==> config.mk <==
export PLATFORM = asap7
export DESIGN_NAME = traffic_light_monitor
export DESIGN_NICKNAME = d
export VERILOG_FILES = /design/src/rtl/traffic_light_monitor.sv
export SDC_FILE = /design/constraint.sdc
export NUM_CORES = 1
export LEC_CHECK = 0
export ABC_CLOCK_PERIOD_IN_PS = 800
export BUFFER_PORTS_ARGS = -buffer_cell BUFx2_ASAP7_75t_R
export CAP_MARGIN = 20
export CORE_ASPECT_RATIO = 1.1
export CORE_MARGIN = 1
export CORE_UTILIZATION = 64
export CORNER = TC
export DETAILED_ROUTE_END_ITERATION = 12
export GPL_ROUTABILITY_DRIVEN = 0
export PLACE_DENSITY = 0.86
export SLEW_MARGIN = 15
export SYNTH_ARGS = -nofsm -noshare
export SYNTH_HDL_FRONTEND = slang
export SYNTH_SLANG_ARGS = --single-unit
==> constraint.sdc <==
# times in ps, capacitances in fF
create_clock -name clk -period 800 [get_ports clk]
set_input_delay 120 -clock clk [delete_from_list [all_inputs] [get_ports clk]]
set_output_delay 120 -clock clk [all_outputs]
set_load 5 [all_outputs]
==> src/rtl/traffic_light_monitor.sv <==
// ============================================================================
// Module   : traffic_light_monitor
// Purpose  : Checks a light controller's phase sequence, drives lamps and latches faults.
// Revision : 1.0 - initial release
// ============================================================================
`default_nettype none

module traffic_light_monitor #(
    parameter int MAX_DWELL = 8,
    parameter int FLASH_DIV = 4
) (
    input  logic       clk,
    input  logic       reset,
    input  logic [1:0] light,
    input  logic       clear_fault,
    output logic       lamp_r,
    output logic       lamp_g,
    output logic       lamp_y,
    output logic       fault,
    output logic [1:0] fault_code,
    output logic [7:0] cycle_count
);

    typedef enum logic [1:0] {
        S_INIT  = 2'd0,
        S_RUN   = 2'd1,
        S_FAULT = 2'd2
    } state_t;

    localparam logic [1:0] C_RED     = 2'b00;
    localparam logic [1:0] C_GREEN   = 2'b01;
    localparam logic [1:0] C_YELLOW  = 2'b10;
    localparam logic [1:0] C_ILLEGAL = 2'b11;

    localparam logic [1:0] C_FC_CODE  = 2'b01;
    localparam logic [1:0] C_FC_TRANS = 2'b10;
    localparam logic [1:0] C_FC_STUCK = 2'b11;

    localparam logic [7:0] C_DWELL_LAST = 8'(MAX_DWELL - 1);
    localparam logic [7:0] C_FLASH_LAST = 8'(FLASH_DIV - 1);

    state_t     state;
    logic [1:0] prev;
    logic [7:0] dwell;
    logic [7:0] flash_cnt;

    logic       is_hold;
    logic       is_legal_step;
    logic [1:0] run_fault_code;

    assign is_hold = (light == prev);
    assign is_legal_step = ((prev == C_RED)    && (light == C_GREEN))  ||
                           ((prev == C_GREEN)  && (light == C_YELLOW)) ||
                           ((prev == C_YELLOW) && (light == C_RED));

    // Zero means the sample is acceptable; checks are listed in priority order.
    always_comb begin
        run_fault_code = 2'b00;
        if (light == C_ILLEGAL) begin
            run_fault_code = C_FC_CODE;
        end else if (!is_hold && !is_legal_step) begin
            run_fault_code = C_FC_TRANS;
        end else if (is_hold && (dwell == C_DWELL_LAST)) begin
            run_fault_code = C_FC_STUCK;
        end
    end

    always_ff @(posedge clk or posedge reset) begin
        if (reset) begin
            state       <= S_INIT;
            lamp_r      <= 1'b1;
            lamp_g      <= 1'b0;
            lamp_y      <= 1'b0;
            fault       <= 1'b0;
            fault_code  <= 2'b00;
            cycle_count <= 8'd0;
            prev        <= C_RED;
            dwell       <= 8'd0;
            flash_cnt   <= 8'd0;
        end else begin
            case (state)
                S_INIT: begin
                    if (light == C_ILLEGAL) begin
                        state      <= S_FAULT;
                        fault      <= 1'b1;
                        fault_code <= C_FC_CODE;
                        lamp_r     <= 1'b1;
                        lamp_g     <= 1'b0;
                        lamp_y     <= 1'b0;
                        flash_cnt  <= 8'd0;
                    end else begin
                        state  <= S_RUN;
                        prev   <= light;
                        dwell  <= 8'd1;
                        lamp_r <= (light == C_RED);
                        lamp_g <= (light == C_GREEN);
                        lamp_y <= (light == C_YELLOW);
                    end
                end

                S_RUN: begin
                    if (run_fault_code != 2'b00) begin
                        state      <= S_FAULT;
                        fault      <= 1'b1;
                        fault_code <= run_fault_code;
                        lamp_r     <= 1'b1;
                        lamp_g     <= 1'b0;
                        lamp_y     <= 1'b0;
                        flash_cnt  <= 8'd0;
                    end else begin
                        lamp_r <= (light == C_RED);
                        lamp_g <= (light == C_GREEN);
                        lamp_y <= (light == C_YELLOW);
                        if (is_hold) begin
                            dwell <= dwell + 8'd1;
                        end else begin
                            prev  <= light;
                            dwell <= 8'd1;
                            if (prev == C_YELLOW) begin
                                cycle_count <= cycle_count + 8'd1;
                            end
                        end
                    end
                end

                S_FAULT: begin
                    if (clear_fault) begin
                        state      <= S_INIT;
                        fault      <= 1'b0;
                        fault_code <= 2'b00;
                        lamp_r     <= 1'b1;
                        lamp_g     <= 1'b0;
                        lamp_y     <= 1'b0;
                        flash_cnt  <= 8'd0;
                    end else if (flash_cnt == C_FLASH_LAST) begin
                        lamp_r    <= ~lamp_r;
                        flash_cnt <= 8'd0;
                    end else begin
                        flash_cnt <= flash_cnt + 8'd1;
                    end
                end

                default: begin
                    state <= S_INIT;
                end
            endcase
        end
    end

endmodule

`default_nettype wire

Word level (Yosys, flattened, before mapping)
Index checks and enable logic that the tools add are counted.

storage, ports and cells
  latch bits = 0
  memories kept = 0
  RAM bits = 0
  register bits = 34
  ROM bits = 0
  bits of input ports = 5
  output and inout bits = 14

operators by class
  reduce and logical (&&, ||, !) cells = 23
  div/mod/pow operators = 0
  $lt $le $gt $ge = 0
  add/subtract/negate cells = 3
  equal/unequal tests = 17
  multiplexer cells = 38
  shift-type cells = 0
  bitwise operators = 3
  multiply operators = 0

operators with widths
  cell                   count
  $mux W8                7
  $add A8 B1 Y8 const B  3
  $pmux W8 S3            1
  $mux W2                11
  $pmux W8 S2            1
  $ne A2 B2 Y1 const B   6
  $pmux W1 S3            4
  $pmux W2 S3            2
  $reduce_and A4 Y1      3
  $mux W1                11
  $eq A2 B2 Y1 const B   4
  $eq A8 B2 Y1 const B   1
  $eq A8 B3 Y1 const B   1
  $eq A2 B1 Y1 const B   3
  $logic_not A2 Y1       3
  $reduce_and A2 Y1      3
  $reduce_and A3 Y1      2
  $logic_and A1 B1 Y1    5
  $pmux W2 S2            1
  $reduce_bool A2 Y1     2
  $ne A3 B3 Y1 const B   1
  $not A1 Y1             3
  $reduce_bool A3 Y1     1
  $eq A2 B2 Y1           1
  other kinds (2)        4

Depth between registers and ports, before layout
Gate-level depths: netlist of the first run.

  word-level depth = 11
  mapped depth = 11
  gate-level depth less buffers = 7

Worst setup path after synthesis of the first run
OpenSTA, ideal clock, no wires.

  path type = input to register
  from = input light[0]
  to = register dwell[6]
  stages on the path = 10
  arrival = 359.6 ps
  buffers on the path = 3
  setup slack = 416.5 ps
  cell sequence = BUFx3 XOR2x2 AND4x1 OR2x2 OA21x2 BUFx3 INVx3 BUFx6f AO21x1 AOI21x1

on the way
  longest elaborated chain between the ends = 11

RTL lines
  what                                          RTL line  RTL
  from (decl)                                   14        input logic [1:0] light,
  $eq A2 B1 Y1 or $eq A2 B2 Y1 (tied branches)  52, 53
  $logic_and A1 B1 Y1 (on tied branches)        52, 53
  $logic_or A1 B1 Y1                            52        assign is_legal_step = ((prev == C_RED) && (light == C_GREEN)) ||
  $logic_or A1 B1 Y1                            53        ((prev == C_GREEN) && (light == C_YELLOW)) ||
  $logic_not A1 Y1                              61        end else if (!is_hold && !is_legal_step) begin
  $logic_and A1 B1 Y1                           61
  $mux W2                                       61
  $mux W2                                       59        if (light == C_ILLEGAL) begin
  $reduce_bool A2 Y1                            102       if (run_fault_code != 2'b00) begin
  $ne A2 B2 Y1 (no line)                        n/a
  $reduce_and A3 Y1 (no line)                   n/a
  to (signal assigned)                          115       dwell <= dwell + 8'd1;
  to (decl)                                     44        logic [7:0] dwell;

Parallel ways exist; a longest one is shown, timed or not. The select of a mux whose other input is x is not followed.
A chain may end at the register's enable or synchronous reset.

Worst setup path in the final report of the first run
  from = input light[1]
  to = register dwell[4]

The elaborated chain is that of the path after synthesis.

==> results of run 1 <==
power by group:
group / total, mW / leakage [nW] / internal (mW) / switching, mW
logic: 0.109 / 14.5 / 0.0438 / 0.0655
clock network: 0.0332 / 0.955 / 0.0169 / 0.0163
registers: 0.0797 / 5.53 / 0.0604 / 0.0193
total: 0.222 / 21.0 / 0.121 / 0.101
final timing paths:
check	slack, ps	endpoint	from
max	443	dwell[4]$_DFFE_PP0P_	light[1]
min	57	fault$_DFFE_PP0P_	fault$_DFFE_PP0P_
max reg2reg	443	dwell[4]$_DFFE_PP0P_	state[1]$_DFFE_PP0P_
min reg2reg	57	fault$_DFFE_PP0P_	fault$_DFFE_PP0P_
max in group asynchronous	643	lamp_r$_DFFE_PP1P_	reset
min in group asynchronous	97	cycle_count[6]$_DFFE_PP0P_	reset
metrics by stage:
stage               hold WS (ps)  utilization [%]
floorplan                   55.0                -
global placement            57.5             74.8
detailed placement          58.9             74.8
CTS                         57.6             76.7
global route                59.3             76.7
finish                      57.4             76.7
logic make-up after synthesis:
kind of cell / after synthesis
buf+inv: 43
flops: 34
simple gates: 58
xor+xnor: 10
compound gates: 57
other cells: 1
Yosys cell counts:
library cell,number
AO32x1,2
INVx1,31
AND5x1,3
BUFx6f,3
AO31x2,1
OR2x2,5
OR4x1,3
AND4x1,2
AND2x2,4
BUFx3,3
XNOR2x2,5
AND3x1,7
AO22x1,1
AO221x1,1
OA211x2,3
DFFASRHQNx1,34
NAND2x1,7
OAI22x1,3
TIEHIx1,1
AOI22x1,1
BUFx2,4
INVx3,2
OR5x1,6
NOR3x1,1
OA21x2,13
OR3x1,12
XOR2x2,3
XNOR2x1,2
NOR2x1,8
AOI21x1,7
OAI21x1,11
AO21x1,14
final cells by class:
class	count	area share, %
clock buffer	8	2.47
multi-input combinational	125	40.7
tie	34	4.51
timing repair buffer	19	4.24
inverter	33	4.55
sequential	34	39.1
tap	50	4.42
flip-flops by register name (all words and copies together) (netlist names):
register	flops
cycle_count	8
dwell	8
fault	1
fault_code	2
flash_cnt	8
lamp_g	1
lamp_r	1
lamp_y	1
prev	2
state	2
per-layer routing:
| metal | vias up | wire (um) | GRT usage [%] |
|---|---|---|---|
| M1 | 755 | - | - |
| M2 | 1084 | 169 | 19.1 |
| M3 | 137 | 243 | 16.9 |
| M4 | 16 | 52 | 2.98 |
| M5 | 0 | 13 | 2.75 |
| M6 | 0 | 0 | 0 |
| M7 | - | 0 | 0 |
critical path, stage by stage:
cell and delay, ps:
BUFx2 29, INVx3 13, OR3x1 29, AO32x1 54
OA21x2 47, INVx3 30, AND5x1 46, AO21x1 18
==> summary.txt, run 1 <==
Cells and area
  • Design area: 33.0 sq um
  • Area delta synth->final: 14.3%
  • Fillers: 221
  • Reg area: 12.9 sq um
  • Final net count: 257
  • Multi-input logic area: 13.4 sq um
  • Commonest cells after routing, fill and taps aside: DFFASRHQNx1 (34), TIEHIx1 (34), INVx1 (31)
  • Share of post-route cells with drive strength above 1: 24.9%
  • # diodes: 0
  • Finished Layout Cells: 303

Yosys
  • Main combinational cell family by area after synthesis: compound AO/OA/AOI/OAI gates
  • Top cells by area, synth: DFFASRHQNx1 (45%), INVx1 (4.7%), OA21x2 (4.6%)
  • Synthesized cell area: 28.9 sq um
  • Syn avg cell area: 0.142 sq um
  • Seq/Total Area, Yosys: 44.6%
  • Synthesis-stage register bit count: 34
  • Biggest area consumer among synthesized cells: DFFASRHQNx1
  • Synth top area share: 44.6%
  • Xor/xnor cell area share of the yosys netlist: 5.66%
  • Post-synthesis compound-gate area fraction: 21.9%
  • Cells after synthesis: 203
  • Yosys cell types: 32
  • Warning count from the yosys run: 1
  • Simple-gate portion of the synthesized area: 19.0%
  • Adder-Cell Fraction of Synth Area: 0%

Power and ir drop
  • Leakage power: 21.0 nW
  • Total power: 0.222 mW
  • PwrDens: 6740 nW/um^2
  • Max VDD drop: 1540 uV

Floorplan
  • # rows: 25
  • Die Y: 9.04 um
  • IO Pins: 19
  • Die area: 76.0 sq um
  • Die width: 8.40 um
  • Initial Util: 67.1%
  • Core Area: 43.0 sq um

Worst setup path
  • WP data required: 834 ps
  • Cells on worst reg2reg path: 7
  • Critical path fanouts, max: 13
  • WS Path Type: in -> reg
  • Startpoint types: primary input
  • Critical path arrival: 391 ps
  • CP Capture Type: flop

Clocking
  • Cts bufs inserted: 5
  • H-tree depth: 2
  • CTS root buf: BUFx2
  • CTS tree: done
  • Clk buf depth: 2
  • Post-CTS Setup Bufs: 0
  • Cts repair resizes: 0
  • # clock sinks: 34
  • Clock transition at path regs: 30 ps
  • Clk Latency, worst-skew pair: 53 ps
  • Post-CTS Hold Buffers: 0

Place
  • DP Area: 32.2 sq um
  • Cells after DPL: 295
  • # port buffers: 18
  • Post-DP HPWL: 361 um
  • Worst slack at placement: 390 ps

Hold path
  • Hold path depth: 1
  • Worst hold path type: reg -> reg

Timing
  • RSZ-0062 raised after global routing: false
  • Setup-failing EPs final: 0
  • Setup TNS: 0 ps
  • Final Hold Violating Endpoints: 0
  • Relative slew slack: 69.0%
  • Max-slew violation count: 0
  • Post-layout minimum cycle time: 357 ps
  • Fmax: 2800 MHz
  • Setup ws final: 443 ps
  • Clock Skew: 5.58 ps
  • Period utilization: 44.7%
  • Worst Tran Pin Value: 99.1 ps

Route
  • Final wirelength: 479 um
  • DRT Pass-1 Iters: 2
  • Vias: 1992
  • Routed len/inst: 1.58 um
  • Initial DRC count: 43
  • Antenna violation net count after detailed routing: 0
  • DR vias/cell: 6.57
  • Drc violations: 0

GRT
  • Vias in the first global route: 1810
  • Total GRT Usage: 8.49%
  • Largest net degree at the start of global routing: 35
  • Global-route wire length before repair: 805 um
  • Total gr overflow: 0

Run
  • Max-Cap Viols: 0

Status
  • Status: complete, no violations
Note: power is estimated with default switching activity, not from simulation.
==> run 2: changes to the inputs <==
- ABC_CLOCK_PERIOD_IN_PS: 800 -> 333
- CORE_UTILIZATION: 64 -> 59
- PLACE_DENSITY: 0.86 -> 0.81
- clock period: 800 -> 333 ps (I/O delays scaled with it)
==> run 2 against run 1 <==
Effect of this change:
- non-clock buffer count grew 13
- largest cell class unchanged
- combinational power grew to 2.7 times the previous value
- register-to-register slack lost 440 ps
- clock skew shrank 1.2 ps
- cell count grew 5.0%
- largest power group unchanged
- routed wire length shrank 0.21%
- highest routed layer unchanged
- sequential share of layout area shrank 1.4 points
- critical path depth shrank 2
==> summary.txt, run 2 (synthesized netlist as in run 1, its figures left out) <==
Worst setup path
  • Reg2reg start: prev[1]$_DFFE_PP0P_
  • Max stage delay cell, worst path: DFFASRHQNx1
  • Critical path arrival: 359 ps
  • Startpoint types: flop
  • WP data required: 367 ps
  • Cells on worst reg2reg path: 6
  • CP Capture Type: flop
  • Critical path fanouts, max: 5
  • Slowest stage delay, CP: 77 ps
  • R2R setup slack: 7 ps
  • Most frequent CP cell: OR5x1
  • FF-to-FF End: cycle_count[7]$_DFFE_PP0P_
  • WS Path Type: reg -> reg
  • Worst path cell trace: INVx1, OR3x1, AO32x1, OR5x1, OR5x1, XNOR2x1

Cells and area
  • Design area: 34.2 sq um
  • Biggest regs: cycle_count: 8 flops, dwell: 8 flops, flash_cnt: 8 flops
  • Share of post-route cells with drive strength above 1: 28.6%
  • Fin util: 73.3%
  • Area delta synth->final: 18.4%
  • Final net count: 270
  • Commonest cells after routing, fill and taps aside: DFFASRHQNx1 (34), TIEHIx1 (34), INVx1 (31)
  • # diodes: 0

Clocking
  • Cts bufs inserted: 5
  • Clk Latency, worst-skew pair: 51 ps
  • H-tree depth: 2
  • CTS tree: done
  • Cts repair resizes: 0
  • Post-CTS Setup Bufs: 0
  • CTS root buf: BUFx2
  • Clk buf depth: 2
  • Clock transition at path regs: 31 ps
  • # clock sinks: 34
  • Post-CTS Hold Buffers: 0

GRT
  • Largest net degree at the start of global routing: 27
  • Total gr overflow: 0
  • Vias in the first global route: 1848
  • Total GRT Usage: 7.79%
  • Global-route wire length before repair: 826 um

Route
  • Drc violations: 0
  • Final wirelength: 478 um
  • Wl on M2: 176 um
  • Vias: 2023
  • DR vias/cell: 6.36
  • M4 wire length: 46 um
  • Routed wl M3: 241 um
  • Initial DRC count: 30
  • Antenna violation net count after detailed routing: 0
  • Routed len/inst: 1.50 um
  • DRT Pass-1 Iters: 4

Floorplan
  • # rows: 26
  • Die Y: 9.34 um
  • Die width: 8.67 um
  • IO Pins: 19
  • Die area: 80.9 sq um
  • Core Area: 46.6 sq um
  • Initial Util: 61.9%

Timing
  • Post-layout minimum cycle time: 326 ps
  • Fmax: 3070 MHz
  • RSZ-0062 raised after global routing: false
  • Worst Tran Pin Value: 81.6 ps
  • Final Hold Violating Endpoints: 0
  • Clock Skew: 4.40 ps
  • Setup ws final: 7.27 ps
  • Setup-failing EPs final: 0
  • Max-slew violation count: 0
  • Period utilization: 97.8%
  • Setup TNS: 0 ps
  • Relative slew slack: 74.5%

Run
  • Max-Cap Viols: 0

Power and ir drop
  • Clock Power Share: 14.3%
  • Switching power share of the total: 44.3%
  • Internal power: 0.309 mW
  • Flop pwr share: 32.8%
  • Switching pwr: 0.246 mW
  • Max VDD drop: 3560 uV
  • Total power: 0.554 mW
  • Logic gate share of total power: 52.9%
  • PwrDens: 16200 nW/um^2
  • Leakage power: 22.8 nW

Place
  • Post-DP HPWL: 370 um
  • DP Area: 33.4 sq um
  • Worst slack at placement: 11.1 ps
  • # port buffers: 18

Status
  • Status: complete, no violations

Hold path
  • Worst hold path type: in -> async
==> run 2: cell types whose count changed in the layout (fill, tap and decap cells not counted), sizes merged <==
cell,before,now
BUF,27,40
==> run 2: per-layer routing <==
layer,global-route usage (%),share of wire [%],vias up
M1,-,-,781
M2,17.4,37,1103
M3,15.8,50,123
M4,2.31,9.6,16
M5,2.54,2.9,0
M6,0,0,0
M7,0,0,-
==> run 2: power by group through the flow <==
stage                     sequential (mW)  clock (mW)  combinational [mW]
after global routing                0.185      0.0843               0.306
after detailed placement            0.185           0               0.292
after global placement              0.184           0               0.290
after CTS                           0.182      0.0807               0.293
final                               0.182      0.0795               0.293
after floorplan                     0.178           0               0.253
==> run 2: how the worst max path moves through the flow <==
stage,slack [ps],start,cells after the start,endpoint
finish,7,prev[1]$_DFFE_PP0P_,6,cycle_count[7]$_DFFE_PP0P_
global route,1,prev[1]$_DFFE_PP0P_,6,cycle_count[7]$_DFFE_PP0P_
CTS,9,prev[1]$_DFFE_PP0P_,6,cycle_count[7]$_DFFE_PP0P_
detailed placement,11,prev[1]$_DFFE_PP0P_,6,cycle_count[7]$_DFFE_PP0P_
global placement,14,prev[0]$_DFFE_PP0P_,6,cycle_count[7]$_DFFE_PP0P_
floorplan,1,prev[1]$_DFFE_PP0P_,7,cycle_count[7]$_DFFE_PP0P_
==> run 2: layout make-up <==
cell class / count / area [sq um]
tie: 34 / 1.49
fill: 249 / 12.4
inverter: 33 / 1.50
tap: 52 / 1.52
sequential: 34 / 12.9
timing repair buffer: 32 / 2.54
multi-input combinational: 125 / 13.4
clock buffer: 8 / 0.816
==> run 2: metrics by stage <==
step | std cells | hold WS [ps]
6_report | 318 | 8.33
5_1_grt | 318 | 5.75
4_1_cts | 318 | 7.77
3_5_place_dp | 310 | 57.4
3_3_place_gp | 310 | 57.3
2_1_floorplan | 236 | 55.0
==> run 2: critical path, delay by kind of cell, from the launching register on <==
kind | cells | cell delay [ps]
xor gates and xnor gates | 1 | 14
AOI/OAI and AO/OA | 1 | 42
and+or+nand+nor | 3 | 154
DFF | 1 | 77
buffers and inverters | 1 | 20
==> run 3: changes to the inputs <==
- ABC_AREA: default -> 1
- CORE_UTILIZATION: 59 -> 61
- PLACE_DENSITY: 0.81 -> 0.82
==> run 3 against run 2 <==
Effect of this change:
- register-to-register slack improved by 20 ps
- power grew 15%
- highest routed layer unchanged
- critical path type unchanged
- via count increased by 9.7%
- cell area grew 16%
- largest power group unchanged
- sequential share of layout area shrank 5.2 points
- first-iteration DRC count is 13% higher
==> summary.txt, run 3 <==
Worst setup path
  • Slowest stage delay, CP: 95 ps
  • Critical path fanouts, max: 15
  • Max stage delay cell, worst path: DFFASRHQNx1
  • Critical path arrival: 338 ps
  • WS Path Type: reg -> reg
  • Worst path cell trace: XNOR2x1, NOR2x1, NOR2x1, NAND2x1, AND3x1, BUFx6f, NAND2x1, OAI21x1
  • CP Capture Type: flop
  • Startpoint types: flop
  • WP data required: 366 ps

Power and ir drop
  • PwrDens: 16000 nW/um^2
  • Max VDD drop: 4280 uV
  • Leakage power: 27.7 nW

Run
  • Max-Cap Viols: 0

GRT
  • Total GRT Usage: 7.28%
  • Total gr overflow: 0
  • Global-route wire length before repair: 879 um
  • Vias in the first global route: 2031
  • Largest net degree at the start of global routing: 22

Cells and area
  • Most common cell after layout, fill and taps aside: INVx1
  • Biggest regs: cycle_count: 8 flops, dwell: 8 flops, flash_cnt: 8 flops
  • Design area: 39.7 sq um
  • Final net count: 323
  • # diodes: 0
  • Commonest cells after routing, fill and taps aside: INVx1 (40), NOR2x1 (34), DFFASRHQNx1 (34), TIEHIx1 (34), NAND2x1 (33)
  • Share of post-route cells with drive strength above 1: 23.8%
  • Area delta synth->final: 14.2%

Yosys
  • Xor/xnor cell area share of the yosys netlist: 8.44%
  • Post-synthesis compound-gate area fraction: 17.8%
  • Async set-reset flop share out of synthesis: 100%
  • Main combinational cell family by area after synthesis: simple AND/OR/NAND/NOR gates
  • Main flop type after synthesis: DFFASRHQNx1
  • Top cells by area, synth: DFFASRHQNx1 (37%), OAI21x1 (8.7%), NOR2x1 (8.6%)
  • Synth top area share: 37.1%
  • Adder-Cell Fraction of Synth Area: 0%
  • Synthesized cell area: 34.7 sq um
  • Synthesis-stage register bit count: 34
  • Seq/Total Area, Yosys: 37.1%
  • Cells after synthesis: 260
  • Commonest cells in the netlist: INVx1 (40), DFFASRHQNx1 (34), NOR2x1 (34), NAND2x1 (33), OAI21x1 (26)
  • Biggest area consumer among synthesized cells: DFFASRHQNx1
  • Simple-gate portion of the synthesized area: 27.2%
  • Most common cell in the synthesized netlist: INVx1
  • Syn avg cell area: 0.134 sq um
  • Warning count from the yosys run: 1
  • Yosys cell types: 29

Clocking
  • Clock transition at path regs: 34 ps
  • CTS tree: done
  • Cts bufs inserted: 5
  • # clock sinks: 34
  • Clk Latency, worst-skew pair: 52 ps
  • Clk buf depth: 2
  • Cts repair resizes: 0
  • Post-CTS Setup Bufs: 0
  • Post-CTS Hold Buffers: 0
  • CTS root buf: BUFx2
  • H-tree depth: 2

Timing
  • Setup TNS: 0 ps
  • Relative slew slack: 62.1%
  • Worst Tran Pin Value: 121 ps
  • Post-layout minimum cycle time: 306 ps
  • Clock Skew: 5.21 ps
  • Period utilization: 91.8%
  • Max-slew violation count: 0
  • RSZ-0062 raised after global routing: false
  • Setup-failing EPs final: 0
  • Fmax: 3270 MHz
  • Final Hold Violating Endpoints: 0

Floorplan
  • Initial Util: 62.2%
  • Core Area: 55.8 sq um
  • Die area: 91.1 sq um
  • IO Pins: 19
  • Die Y: 9.91 um
  • # rows: 29
  • Die width: 9.19 um

Route
  • Drc violations: 0
  • Vias: 2220
  • DR vias/cell: 5.89
  • Routed len/inst: 1.33 um
  • DRT Pass-1 Iters: 2
  • Initial DRC count: 34
  • Antenna violation net count after detailed routing: 0
  • Final wirelength: 500 um

Place
  • Post-DP HPWL: 393 um
  • # port buffers: 18
  • DP Area: 38.8 sq um

Status
  • Status: complete, no violations

Hold path
  • Worst hold path type: in -> async
[run 3: changes by cell type after synthesis, sizes merged, moves of 4 or more]
cell / previous run / this run
NAND3: 0 / 5
OAI22: 3 / 7
XOR2: 3 / 14
INV: 33 / 46
OA21: 13 / 5
NAND2: 7 / 34
NOR2: 8 / 37
OR5: 6 / 0
OAI21: 11 / 26
OR2: 5 / 0
OR3: 12 / 6
[run 3: metal layers]
layer  vias up  part of all wire [%]  routed length [um]  global-route usage, %
M5           0                   2.8                  14                   2.43
M7           -                     0                   0                      0
M1         888                     -                   -                      -
M2        1235                    39                 196                   16.6
M6           0                     0                   0                      0
M4          16                   5.2                  26                   1.37
M3          81                    53                 263                   15.0
[run 3: logic make-up after synthesis]
group | Yosys count
xor gates and xnor gates | 18
other | 1
buffers and inverters | 54
and+or+nand+nor | 99
AOI/OAI and AO/OA | 54
DFF | 34
[run 3: critical path, delay by kind of cell (launching register included)]
kind / cells / cell delay (ps)
AND/OR/NAND/NOR: 5 / 111
flip-flops: 1 / 95
XOR/XNOR: 1 / 39
buffers and inverters: 1 / 28
AO/OA/AOI/OAI: 1 / 9
[run 3: per-stage QoR]
stage | instances | power [mW] | setup slack [ps] | hold WS, ps | utilization, %
after floorplan | 293 | 0.508 | 36.7 | 54.1 | -
after global placement | 369 | 0.557 | 35.6 | 56.2 | 69.6
after detailed placement | 369 | 0.560 | 30.8 | 57.0 | 69.6
after CTS | 377 | 0.641 | 28.8 | 19.5 | 71.1
after global routing | 377 | 0.662 | 13.9 | 20.9 | 71.1
final | 377 | 0.637 | 27.2 | 19.0 | 71.1
[run 3: area by class of cell]
| cell class | count | area, sq um |
|---|---|---|
| multi-input cells | 171 | 18.5 |
| fillers | 306 | 16.1 |
| flip-flops and latches | 34 | 12.9 |
| repair buffers | 26 | 2.13 |
| inverters | 46 | 2.10 |
| well taps | 58 | 1.69 |
| tie cells | 34 | 1.49 |
| clock buffers | 7 | 0.744 |
| clock inverters | 1 | 0.0875 |
[run 3: power by group]
| part | switching (mW) | leakage (nW) | internal, mW | total, mW |
|---|---|---|---|---|
| Combinational | 0.219 | 21.2 | 0.139 | 0.358 |
| Clock | 0.0419 | 0.989 | 0.0393 | 0.0811 |
| Sequential | 0.0483 | 5.49 | 0.149 | 0.197 |
| Total | 0.310 | 27.7 | 0.327 | 0.637 |
[run 3: path summary, 6_finish.rpt]
path                                          start                    endpoint  slack, ps  depth (start not counted)
worst max-delay path            prev[0]$_DFFE_PP0P_  cycle_count[3]$_DFFE_PP0P_         27                          8
worst min-delay path                          reset  cycle_count[3]$_DFFE_PP0P_         19                          2
worst max register to register  prev[0]$_DFFE_PP0P_  cycle_count[3]$_DFFE_PP0P_         27                          8
worst min register to register    fault$_DFFE_PP0P_           fault$_DFFE_PP0P_         55                          1
max in group asynchronous                     reset          lamp_r$_DFFE_PP1P_        221                          3
min in group clk                        clear_fault        state[1]$_DFFE_PP0P_         29                          3
